[src/rtl/noc_pkg.sv]
// Shared NoC router definitions: port numbering and switch-allocator state encoding.
package noc_pkg;
   localparam int NPORTS = 5;
   localparam int PORT_N = 0;
   localparam int PORT_S = 1;
   localparam int PORT_E = 2;
   localparam int PORT_W = 3;
   localparam int PORT_L = 4;

   typedef enum logic {ARB_IDLE, ARB_LOCKED} arb_state_t;
endpackage

[src/rtl/rr_picker.sv]
// Combinational round-robin search: first set request at or after ptr, wrapping at N-1.
module rr_picker #(
   parameter int N  = 5,
   parameter int IW = 3
) (
   input  logic [N-1:0]  req,
   input  logic [IW-1:0] ptr,
   output logic [N-1:0]  onehot,
   output logic [IW-1:0] idx,
   output logic          any
);
   int            c;
   logic [IW-1:0] ci;

   always_comb begin
      onehot = '0;
      idx    = '0;
      any    = 1'b0;
      c      = 0;
      ci     = '0;
      for (int k = 0; k < N; k++) begin
         c = int'(ptr) + k;
         if (c >= N) c = c - N;
         ci = IW'(c);
         if (!any && req[ci]) begin
            any        = 1'b1;
            idx        = ci;
            onehot[ci] = 1'b1;
         end
      end
   end
endmodule

[src/rtl/noc_output_arbiter.sv]
// Per-output switch allocator: round-robin grant held for a whole wormhole packet,
// forwarding gated by downstream credits.
module noc_output_arbiter #(
   parameter int NPORTS    = noc_pkg::NPORTS,
   parameter int BUF_DEPTH = 4,
   parameter int CW        = $clog2(BUF_DEPTH + 1)
) (
   input  logic              clk,
   input  logic              rst,
   input  logic [NPORTS-1:0] req,
   input  logic [NPORTS-1:0] tail,
   input  logic              credit_in,
   output logic [NPORTS-1:0] grant,
   output logic [2:0]        grant_idx,
   output logic              fwd,
   output logic [CW-1:0]     credits,
   output logic              credit_err
);
   import noc_pkg::*;

   arb_state_t        state, state_nxt;
   logic [NPORTS-1:0] pick_oh;
   logic [2:0]        pick_idx;
   logic              pick_any;
   logic [2:0]        rr_ptr;
   logic              tail_xfer;

   rr_picker #(.N(NPORTS), .IW(3)) u_pick (
      .req    (req),
      .ptr    (rr_ptr),
      .onehot (pick_oh),
      .idx    (pick_idx),
      .any    (pick_any)
   );

   always_ff @(posedge clk) begin
      if (rst) state <= ARB_IDLE;
      else     state <= state_nxt;
   end

   always_comb begin
      state_nxt = state;
      case (state)
         ARB_IDLE:   if (pick_any)  state_nxt = ARB_LOCKED;
         ARB_LOCKED: if (tail_xfer) state_nxt = ARB_IDLE;
         default:    state_nxt = ARB_IDLE;
      endcase
   end

   // fwd is driven straight from the registered owner so the crossbar select is glitch-short
   always_comb begin
      fwd       = (state == ARB_LOCKED) && req[grant_idx] && (credits != '0);
      tail_xfer = fwd && tail[grant_idx];
   end

   always_ff @(posedge clk) begin
      if (rst) begin
         grant     <= '0;
         grant_idx <= '0;
         rr_ptr    <= '0;
      end else if (state == ARB_IDLE && pick_any) begin
         grant     <= pick_oh;
         grant_idx <= pick_idx;
      end else if (tail_xfer) begin
         grant     <= '0;
         grant_idx <= '0;
         rr_ptr    <= (grant_idx == 3'(NPORTS - 1)) ? 3'd0 : grant_idx + 3'd1;
      end
   end

   // Simultaneous fwd and credit return cancel; a return at full depth is a protocol error.
   always_ff @(posedge clk) begin
      if (rst) begin
         credits    <= CW'(BUF_DEPTH);
         credit_err <= 1'b0;
      end else begin
         case ({fwd, credit_in})
            2'b10: credits <= credits - CW'(1);
            2'b01: begin
               if (credits == CW'(BUF_DEPTH)) credit_err <= 1'b1;
               else                           credits    <= credits + CW'(1);
            end
            default: ;
         endcase
      end
   end
endmodule

[config.mk]
export PLATFORM = ihp-sg13g2
export DESIGN_NAME = noc_output_arbiter
export DESIGN_NICKNAME = d
export VERILOG_FILES = /design/src/rtl/noc_pkg.sv /design/src/rtl/rr_picker.sv /design/src/rtl/noc_output_arbiter.sv
export SDC_FILE = /design/constraint.sdc
export NUM_CORES = 1
export LEC_CHECK = 0
export BUFFER_PORTS_ARGS = -buffer_cell sg13g2_buf_2
export CORE_MARGIN = 25
export CORE_UTILIZATION = 35
export DETAILED_ROUTE_END_ITERATION = 7
export GPL_ROUTABILITY_DRIVEN = 0
export SETUP_SLACK_MARGIN = 0.05
export SKIP_LAST_GASP = 1
export SLEW_MARGIN = 20
export SYNTH_ARGS = -nofsm -noshare
export SYNTH_HDL_FRONTEND = slang
export SYNTH_HIERARCHICAL = 1
export SYNTH_SLANG_ARGS = --single-unit
[constraint.sdc]
create_clock -name clk -period 3.25 [get_ports clk]
set_clock_uncertainty 0.15 [all_clocks]
set_input_delay 0.1625 -clock clk [delete_from_list [all_inputs] [get_ports clk]]
set_output_delay 0.1625 -clock clk [all_outputs]
set_load 0.02 [all_outputs]
# After elaboration in Yosys (flattened, before gate mapping)
# Cells that the tools add are included.
# W data, S select, Z words.
[classes]
order_cmp = 16
n_reduce_logical = 23
bitwise_logic = 6
n_eq_ne = 5
mux = 54
n_addsub = 12
[op_table]
columns = ["cell", "count"]
rows = [
  ["$mux W3", 14],
  ["$mux W5", 7],
  ["$lt A3 B4 Y1 const B", 6],
  ["$bmux W1 S3", 7],
  ["$or A5 B5 Y5", 4],
  ["$mux W1", 19],
  ["$ge A4 B3 Y1 const B", 4],
  ["$demux W1 S3", 5],
  ["$ge A3 B1 Y1 const B", 5],
  ["$sub A3 B3 Y3 const B", 5],
  ["$logic_and A1 B1 Y1", 13],
  ["$add A3 B2 Y4 const B", 2],
  ["$add A3 B1 Y3 const B", 2],
  ["$eq A3 B3 Y1 const B", 2],
  ["$pmux W3 S2", 1],
  ["$reduce_and A2 Y1", 3],
  ["$add A3 B1 Y4 const B", 1],
  ["$add A3 B3 Y4 const B", 1],
  ["$logic_not A1 Y1", 4],
  ["$reduce_bool A2 Y1", 2],
  ["$ge A3 B3 Y1 const B", 1],
  ["$reduce_bool A3 Y1", 1],
  ["$sub A3 B1 Y3 const B", 1],
  ["$eq A2 B1 Y1 const B", 1],
  ["other kinds (4)", 5],
]
[word_totals]
in_bits = 13
out_inout_bits = 13
regBits = 16

# Depth between registers and ports, before layout
# Gate-level depths: netlist (run 1).
[logic_depth]
ltp_word = 20
ltp_mapped = 12

# Cells and area by module
# The synthesis (run 1) kept the hierarchy.
[by_module_without_submodules]
columns = ["mod", "cells_each", "n_inst", "seq_area_each_um2", "area_per_inst_um2"]
rows = [
  ["noc_output_arbiter", 107, 1, 783.8, 1712.7],
  ["rr_picker", 149, 1, 0.0, 1681.8],
]

# Worst setup path after synthesis (run 1)
# No wires, ideal clock.
[synth_path]
path_type = "register -> register"
from = "reg rr_ptr[1]"
to = "reg grant_idx[1]"
synth_period_minus_slack_ns = 1.677
stages_incl_launch_ff = 10
setup_time_ns = 0.128
slack_ns = 1.573
arrival_time_ns = 1.398
required_ns = 2.972
path_buffers = 1
path_cell_list = "dfrbpq_1 > buf_8 > mux2_2 > a22oi_1 > nand3_1 > nor3_2 > nand3_1 > nand2_1 > nand3b_1 > o21ai_1"
[synth_via]
elab_chain_cells = 19
[synth_rtl]
columns = ["item", "line_no", "text"]
rows = [
  ["from (decl)", "noc_output_arbiter.sv:25", "logic [2:0] rr_ptr;"],
  ["from (signal assigned)", "noc_output_arbiter.sv:67", "rr_ptr <= (grant_idx == 3'(NPORTS - 1)) ? 3'd0 : grant_idx + 3'd1;"],
  ["branches (longest 16 deep; another with $add A3 B1 Y4)", "n/a", ""],
  ["$mux W1 (*)", "rr_picker.sv:25", "if (!any && req[ci]) begin"],
  ["named net pick_any", "noc_output_arbiter.sv:24", "logic pick_any;"],
  ["$logic_and A1 B1 Y1 (*)", "noc_output_arbiter.sv:61", "end else if (state == ARB_IDLE && pick_any) begin"],
  ["$mux W3 or $reduce_bool A2 Y1 (tied branches)", "n/a", ""],
  ["to (signal assigned)", "noc_output_arbiter.sv:63", "grant_idx <= pick_idx;"],
  ["to (decl)", "noc_output_arbiter.sv:14", "output logic [2:0] grant_idx,"],
]
# Mark *: on every way through the listed nets, which the timed path passes. The select of a mux whose other input is x is not followed.
# A chain may end at the register's enable or synchronous reset.

# Worst setup path after layout (run 1)
[layout_path]
from = "reg rr_ptr[0]"
to = "reg grant[1]"
[layout_via]
elab_chain_cells = 19
[layout_rtl]
columns = ["item", "line_no", "text"]
rows = [
  ["branches (longest 16 deep; another with $add A3 B1 Y4)", "n/a", ""],
  ["$mux W1 (*)", "rr_picker.sv:25", ""],
  ["named net pick_any", "noc_output_arbiter.sv:24", ""],
  ["$logic_and A1 B1 Y1 (*)", "noc_output_arbiter.sv:61", ""],
  ["$mux W5 or $reduce_bool A2 Y1 (tied branches)", "n/a", ""],
  ["to (signal assigned)", "noc_output_arbiter.sv:62", "grant <= pick_oh;"],
  ["to (decl)", "noc_output_arbiter.sv:13", "output logic [NPORTS-1:0] grant,"],
]
# Marked as above.

==> impl_metrics.json, run 1 <==
{
  "vias": 1971,
  "slew_violations": 0,
  "tap_cells": 0,
  "routedWlPerCell_microns": 23.8,
  "grt-busiest-layer": "Metal2",
  "dp.cells": 296,
  "timing.setup.tns_ps": 0,
  "rsz0062_at_grt": "false",
  "crit_type": "register to register",
  "cts_setup_buffers": 0,
  "io_buffers": 25,
  "critPathLaunchType": "register",
  "cts_root_buf": "buf_4",
  "power.density_nw_per_um2": 177,
  "setup_slack_ps": 987,
  "final_util_pct": 39.1,
  "drive_gt1_share_pct": 13.3,
  "outcome": "complete, no violations",
  "max_cap_viol_count": 0,
  "route.metal3.wl_microns": 3160,
  "finalCriticalPeriod_ps": 2260,
  "synth_area_leaders": "dfrbpq_1 23%, mux2_1 6.9%, nor2_1 6.6%",
  "design.die.area_sq_um": 22000,
  "tightest_slew_ps": 456,
  "setup_viol": 0,
  "grt_overflow_total": 0,
  "relSlewSlack_pct": 81.8,
  "holdBufCountCts": 0,
  "core_sq_um": 9250,
  "synth-seq-cells": 16,
  "drtPass1Iterations": 4,
  "htreeDepth": 2,
  "die_h_microns": 148,
  "antenna_found_initial": 0,
  "routed_wl_microns": 7160,
  "ys_seq_area_share_pct": 23.1,
  "grt_usage_pct": 4.46,
  "layout_commonest_cell": "nor2_1",
  "worstPathArrival_ps": 2150,
  "drc_errors": 0,
  "use_metal3_pct": 7.08,
  "hold_viol_final": 0,
  "dp_slack_ps": 1040,
  "final_cell_mix": "31 x nor2_1, 25 x buf_2, 19 x buf_1",
  "cts_tree": "built",
  "die_width_microns": 148,
  "postRouteAntennaNets": 0,
  "syn_inst": 256,
  "cp_max_fo": 8,
  "p_leak_nw": 362,
  "cts_buffers": 5,
  "grt_max_degree": 9,
  "clock_sinks": 16,
  "final_cell_count_no_fill": 301,
  "synth.largest_area_cell": "dfrbpq_1",
  "viasPerCell": 6.55,
  "cp-end-kind": "register",
  "post-route-cell-area_sq_um": 3620,
  "dp_hpwl_microns": 5780,
  "antenna_cells": 0,
  "hold_path_class": "input pin to register",
  "ios": 26,
  "filler_cell_count": 613,
  "drv_fanout": 0,
  "dpl_cell_area_sq_um": 3550,
  "clkLatencyLatePin_ps": 180,
  "cts.path.max_buffers": 2,
  "post-route-period-util_pct": 69.6,
  "critPathRequiredTime_ps": 3130,
  "grtUsagemetal4_pct": 0.126,
  "nNetsFinal": 316,
  "timing.hold.ws_ps": 74.7,
  "yosysTopAreaCellShare_pct": 23.1,
  "metal2_usage_pct": 11.1,
  "grt_pass1_vias": 1860,
  "yosysWarnings": 4,
  "clkTransAtPathRegs_ps": 40,
  "metal2Wirelength_microns": 3630,
  "max_freq_ghz": 0.442,
  "initial_core_util_pct": 36.7,
  "ys_types": 35,
  "dr_wl_metal4_microns": 372,
  "syn_area_sq_um": 3390,
  "ir_drop_uv": 1410,
  "grt_pass1_wl_microns": 11300,
  "avgSynthCellArea_sq_um": 13.3,
  "areaGrowthSynthToFinish_pct": 6.57,
  "initialDrtViolationCount": 155,
  "rows": 25,
  "totalPowerFinal_mw": 0.640,
  "cts_resized": 0
}
[worst paths after layout]
path                            cells after the start                       to                    from  slack, ps
worst max-delay path                                9    grant[1]$_SDFFE_PP0P_  rr_ptr[0]$_SDFFE_PP0P_        990
worst max register to register                      9    grant[1]$_SDFFE_PP0P_  rr_ptr[0]$_SDFFE_PP0P_        990
worst min-delay path                                3  credits[1]$_SDFFE_PP0P_                     rst         70
worst min register to register                      2    grant[4]$_SDFFE_PP0P_   grant[4]$_SDFFE_PP0P_        170
[report_power, final]
group          internal, mW  switching, mW  total [mW]
Combinational        0.0948          0.127       0.222
Clock                0.0563         0.0451       0.102
Sequential            0.299         0.0175       0.316
Total                 0.450          0.190       0.640
[sequential cells by signal (all words and copies together), names as in the netlist]
signal      flops
state           1
rr_ptr          3
grant_idx       3
credits         3
grant           5
credit_err      1
[Yosys cell counts]
cell type,instances
nor2_1,31
nand4_1,7
mux2_2,6
and3_1,3
nor3_1,8
buf_8,9
or2_1,5
a221oi_1,3
a21oi_2,1
nor3_2,1
or2_2,1
inv_1,8
xor2_1,1
mux2_1,13
nand2_1,16
or3_1,1
a21oi_1,12
buf_4,5
xnor2_1,4
dfrbpq_1,16
buf_1,4
a22oi_1,8
buf_2,1
tiehi,1
nor2b_1,13
nand3b_1,7
and2_1,6
nand3_1,16
o21ai_1,18
nor4_1,14
nand2b_1,5
inv_2,1
mux4_1,1
or4_1,1
a21o_1,9
[cells by family (layout without fill, tap and decap cells)]
kind of cell	after synthesis	in the layout	synth area share (%)
compound gates	51	51	15.7
simple gates	135	135	36.3
xor+xnor	5	5	2.14
other cells	1	16	0.214
flops	16	16	23.1
mux	20	20	11.6
buf+inv	28	58	11.0
[final cells by class]
class	count	area, sq um	area share (%)
Clock buffer	5	72.6	2.01
Inverter	9	50.8	1.40
Multi-Input combinational cell	211	2230	61.6
Sequential cell	16	784	21.7
Tie cell	16	116	3.21
Timing Repair Buffer	44	365	10.1
[critical path, cell delays in order, from the launching register on]
cell and delay, ps:
dfrbpq_1 220, buf_1 200, xnor2_1 210, nor2b_1 160, nor3_1 350, nor3_2 170, nand3_1 100, nor2b_1 310
nor2_1 80, nor4_1 150
[metal layers]
metal	part of all wire, %	vias up
Metal1	-	1003
Metal2	51	893
Metal4	5.2	0
Metal3	44	75
Metal5	0	-
No activity file was read; power rests on OpenSTA's default activity.
==> run 2, diff against run 1 <==
- ABC_AREA: default -> 1
- clock period: 3.25 -> 1.99 ns (I/O delays scaled with it)
==> impl_metrics.json, run 2 <==
{
  "crit_path_frequent_cell": "nand2_1",
  "cts.path.max_buffers": 2,
  "ios": 26,
  "relSlewSlack_pct": 90.6,
  "setup_viol": 0,
  "max_freq_ghz": 0.568,
  "drive_gt1_share_pct": 19.3,
  "syn_area_sq_um": 3260,
  "hold_path_class": "input pin to register",
  "crit_chain": "inv_2, nand2_1, nand2_2, nand2_1, nand2_1, a21oi_1, nand2_2, nor2_2, buf_1, nand3_1, nand2_1, nor2_1, nand2_1, nand2_1, a21oi_1",
  "drv_fanout": 0,
  "clock_sinks": 16,
  "dominantRegCellSynth": "dfrbpq_1",
  "timing.setup.tns_ps": 0,
  "clkLatencyLatePin_ps": 190,
  "antenna_cells": 0,
  "crit_slowest_cell": "dfrbpq_2",
  "viasPerCell": 5.52,
  "power.density_nw_per_um2": 465,
  "grt_usage_pct": 4.82,
  "initial_core_util_pct": 36.0,
  "routedWlPerCell_microns": 20.0,
  "layout_commonest_cell": "nand2_1",
  "postRouteAntennaNets": 0,
  "yosysWarnings": 4,
  "finalCriticalPeriod_ps": 1760,
  "max_cap_viol_count": 0,
  "outcome": "complete, no violations",
  "die_h_microns": 147,
  "final_cell_mix": "83 x nand2_1, 40 x nor2_1, 29 x inv_1",
  "post-route-period-util_pct": 88.4,
  "cts_root_buf": "buf_4",
  "synth.largest_area_cell": "dfrbpq_1",
  "synth-seq-cells": 16,
  "synthTopCellsByCount": "86 x nand2_1, 40 x nor2_1, 30 x inv_1",
  "dp_hpwl_microns": 5920,
  "grt_pass1_vias": 2047,
  "io_buffers": 25,
  "antenna_found_initial": 0,
  "slew_violations": 0,
  "drc_errors": 0,
  "cp_max_fo": 8,
  "areaGrowthSynthToFinish_pct": 14.5,
  "rows": 25,
  "largest_reg_flops": 5,
  "worstPathArrival_ps": 1660,
  "tap_cells": 0,
  "rsz0062_at_grt": "false",
  "core_sq_um": 9070,
  "largest-register": "grant",
  "final_util_pct": 41.2,
  "avgSynthCellArea_sq_um": 10.6,
  "yosysMostFrequentCell": "nand2_1",
  "syn_inst": 308,
  "htreeDepth": 2,
  "post-route-cell-area_sq_um": 3740,
  "totalPowerFinal_mw": 1.74,
  "cts_tree": "built",
  "die_width_microns": 147,
  "grt_max_degree": 9,
  "critPathRequiredTime_ps": 1890,
  "drtPass1Iterations": 4,
  "cp-end-kind": "register",
  "critPathLaunchType": "register",
  "ys_seq_area_share_pct": 24.0,
  "crit_type": "register to register",
  "timing.rr.start": "rr_ptr[0]$_SDFFE_PP0P_",
  "ir_drop_uv": 4100,
  "grt_pass1_wl_microns": 12100,
  "synth_area_leaders": "dfrbpq_1 24%, nand2_1 19%, nor2_1 8.9%",
  "dpl_cell_area_sq_um": 3610,
  "crit_start": "rr_ptr[0]$_SDFFE_PP0P_",
  "design.die.area_sq_um": 21500,
  "critPathMaxStageDelay_ps": 250,
  "yosysTopAreaCellShare_pct": 24.0,
  "routed_wl_microns": 7330,
  "timing.hold.ws_ps": 35.4,
  "nNetsFinal": 382,
  "p_leak_nw": 339,
  "clkTransAtPathRegs_ps": 40,
  "grt_overflow_total": 0,
  "ys_types": 27,
  "initialDrtViolationCount": 141,
  "cts_buffers": 5,
  "vias": 2025,
  "hold_path_startpoint": "credit_in",
  "hold_viol_final": 0,
  "tightest_slew_ps": 235
}
==> run 2: cell families (layout without fill, tap and decap cells) <==
group	Yosys count	count (layout)	share of synthesized area (%)
flip-flops	16	16	24.0
AO/OA/AOI/OAI	36	36	10.1
AND/OR/NAND/NOR	208	208	53.0
other	1	16	0.222
buffers and inverters	42	86	10.5
XOR/XNOR	5	5	2.22
==> run 2: worst paths after layout <==
path / depth (start not counted) / slack [ps] / endpoint
max: 15 / 230 / grant[2]$_SDFFE_PP0P_
min: 3 / 40 / credit_err$_SDFFE_PP0P_
max reg2reg: 15 / 230 / grant[2]$_SDFFE_PP0P_
min reg2reg: 2 / 150 / credit_err$_SDFFE_PP0P_
==> run 2: critical path: cells and delay by family (launching register included) <==
family                 cells  cell delay (ps)
AOI/OAI and AO/OA          2              190
buffers and inverters      2              220
DFF                        1              250
and+or+nand+nor           11              800
==> run 2: what timing repair did <==
action	CTS	global route
hold buffers	1	0
endpoints found under the hold margin	5	0
setup buffers	0	1
gates resized for setup	0	8
endpoints found under the setup margin	0	8
==> run 2: area by class of cell <==
type,instances,area [sq um]
Clock buffer,5,72.6
Fill cell,626,5340
Inverter,36,227
Multi-Input combinational cell,249,2150
Sequential cell,16,789
Tie cell,16,116
Timing Repair Buffer,45,381
==> run 2: per-layer routing <==
layer / vias up / GRT usage (%) / wire (microns)
Metal5: - / 0 / 0
Metal4: 0 / 0 / 117
Metal3: 24 / 7.35 / 3030
Metal2: 906 / 12.5 / 4180
Metal1: 1095 / - / -
==> run 2: report_power, final <==
group,switching (mW),internal [mW]
logic,0.611,0.336
clock network,0.0790,0.0921
registers,0.0670,0.552
total,0.757,0.980
==> run 2: stage by stage <==
stage                     cells  worst slack [ps]
after CTS                   366               134
after global placement      360               132
final                       367               231
after global routing        367              63.4
after floorplan             323               182
after detailed placement    360               161
==> run 3, diff against run 2 <==
- RECOVER_POWER: default -> 100
==> impl_metrics.json, run 3 (synthesis results as in run 2) <==
{
  "rsz0062_at_grt": "false",
  "rows": 25,
  "rr_worst_depth": 15,
  "tap_cells": 0,
  "areaGrowthSynthToFinish_pct": 13.1,
  "relSlewSlack_pct": 91.0,
  "die_width_microns": 147,
  "outcome": "complete, no violations",
  "hold_path_class": "input pin to register",
  "power.density_nw_per_um2": 462,
  "post-route-period-util_pct": 88.2,
  "postRouteAntennaNets": 0,
  "largest_reg_flops": 5,
  "clkTransAtPathRegs_ps": 40,
  "antenna_found_initial": 0,
  "cts_buffers": 5,
  "critPathRequiredTime_ps": 1890,
  "tightest_slew_ps": 225,
  "routedWlPerCell_microns": 19.9,
  "timing.setup.tns_ps": 0,
  "slew_violations": 0,
  "htreeDepth": 2,
  "drv_fanout": 0,
  "cts_tree": "built",
  "max_cap_viol_count": 0,
  "finalCriticalPeriod_ps": 1750,
  "totalPowerFinal_mw": 1.71,
  "nNetsFinal": 382,
  "dp_slack_ps": 161,
  "top_layer": "Metal4",
  "antenna_cells": 0,
  "clkLatencyLatePin_ps": 190,
  "grt_max_degree": 9,
  "cp_max_fo": 8,
  "ir_drop_uv": 4100,
  "grt_usage_pct": 4.82,
  "die_h_microns": 147,
  "max_freq_ghz": 0.570,
  "grt_pass1_vias": 2047,
  "grt_pass1_wl_microns": 12100,
  "hold_depth": 3,
  "final_cell_mix": "89 x nand2_1, 40 x nor2_1, 31 x buf_1",
  "setup_viol": 0,
  "metal2Wirelength_microns": 4080,
  "io_buffers": 25,
  "critPathLaunchType": "register",
  "cts_root_buf": "buf_4",
  "drc_errors": 0,
  "cts.path.max_buffers": 2,
  "design.die.area_sq_um": 21500,
  "crit_type": "register to register",
  "grt_overflow_total": 0,
  "vias": 2039,
  "setup_slack_ps": 235,
  "ios": 26,
  "dp_hpwl_microns": 5920,
  "initial_core_util_pct": 36.0,
  "p_leak_nw": 338,
  "core_sq_um": 9070,
  "drive_gt1_share_pct": 14.2,
  "worstPathArrival_ps": 1660,
  "route.metal3.wl_microns": 3020,
  "drtPass1Iterations": 4,
  "largest-register": "grant",
  "initialDrtViolationCount": 142,
  "dr_wl_metal4_microns": 198,
  "hold_viol_final": 0,
  "cp-end-kind": "register",
  "layout_commonest_cell": "nand2_1",
  "viasPerCell": 5.56,
  "clock_sinks": 16,
  "routed_wl_microns": 7300
}
==> run 3: cell count changes in the layout (fill, tap and decap cells not counted) <==
cell / before / now
buf_1: 19 / 31
buf_2: 25 / 13
inv_1: 29 / 30
inv_2: 4 / 3
nand2_1: 83 / 89
nand2_2: 21 / 15
==> run 3: report_power, final <==
part	switching (mW)	total [mW]	internal, mW
clock network	0.0795	0.172	0.0921
registers	0.0642	0.616	0.552
logic	0.601	0.918	0.317
total	0.745	1.71	0.961
==> run 3: cell type report <==
class	instances	area, sq um
Clock buffer	5	72.6
Fill cell	640	5380
Tie cell	16	116
Multi-Input combinational cell	249	2130
Timing Repair Buffer	45	359
Inverter	36	225
Sequential cell	16	789
==> run 3: timing repair <==
action / in CTS / in global routing
setup buffers: 0 / 1
resized for setup: 0 / 8
endpoints found under the setup margin: 0 / 8
endpoints found under the hold margin: 5 / 0
hold buffers: 1 / 0
==> run 3: stage by stage <==
stage / std cells / utilization [%] / cell area [sq um] / hold WS [ps]
after global routing: 367 / 40.7 / 3690 / 27.1
after detailed placement: 360 / 39.8 / 3610 / 144
after CTS: 366 / 40.8 / 3700 / 29.9
final: 367 / 40.7 / 3690 / 23.5
after global placement: 360 / 39.8 / 3610 / 136
after floorplan: 323 / - / 3370 / 2.22
==> run 3: per-layer routing <==
metal	vias to the layer above	GRT usage, %
Metal5	-	0
Metal4	0	0
Metal3	41	7.35
Metal2	899	12.5
Metal1	1099	-
==> run 3: final timing paths <==
path / start / slack, ps / to
max: rr_ptr[0]$_SDFFE_PP0P_ / 240 / grant[2]$_SDFFE_PP0P_
min: credit_in / 20 / credit_err$_SDFFE_PP0P_
max reg2reg: rr_ptr[0]$_SDFFE_PP0P_ / 240 / grant[2]$_SDFFE_PP0P_
min reg2reg: credit_err$_SDFFE_PP0P_ / 150 / credit_err$_SDFFE_PP0P_
==> run 3: critical path, stage by stage, from the launching register on <==
cell and delay, ps:
dfrbpq_2 250, inv_2 80, nand2_1 70, nand2_2 80, nand2_1 70, nand2_1 80, a21oi_1 100, nand2_2 100
nor2_2 120, buf_1 140, nand3_1 80, nand2_1 50, nor2_1 40, nand2_1 50, nand2_1 60, a21oi_1 90
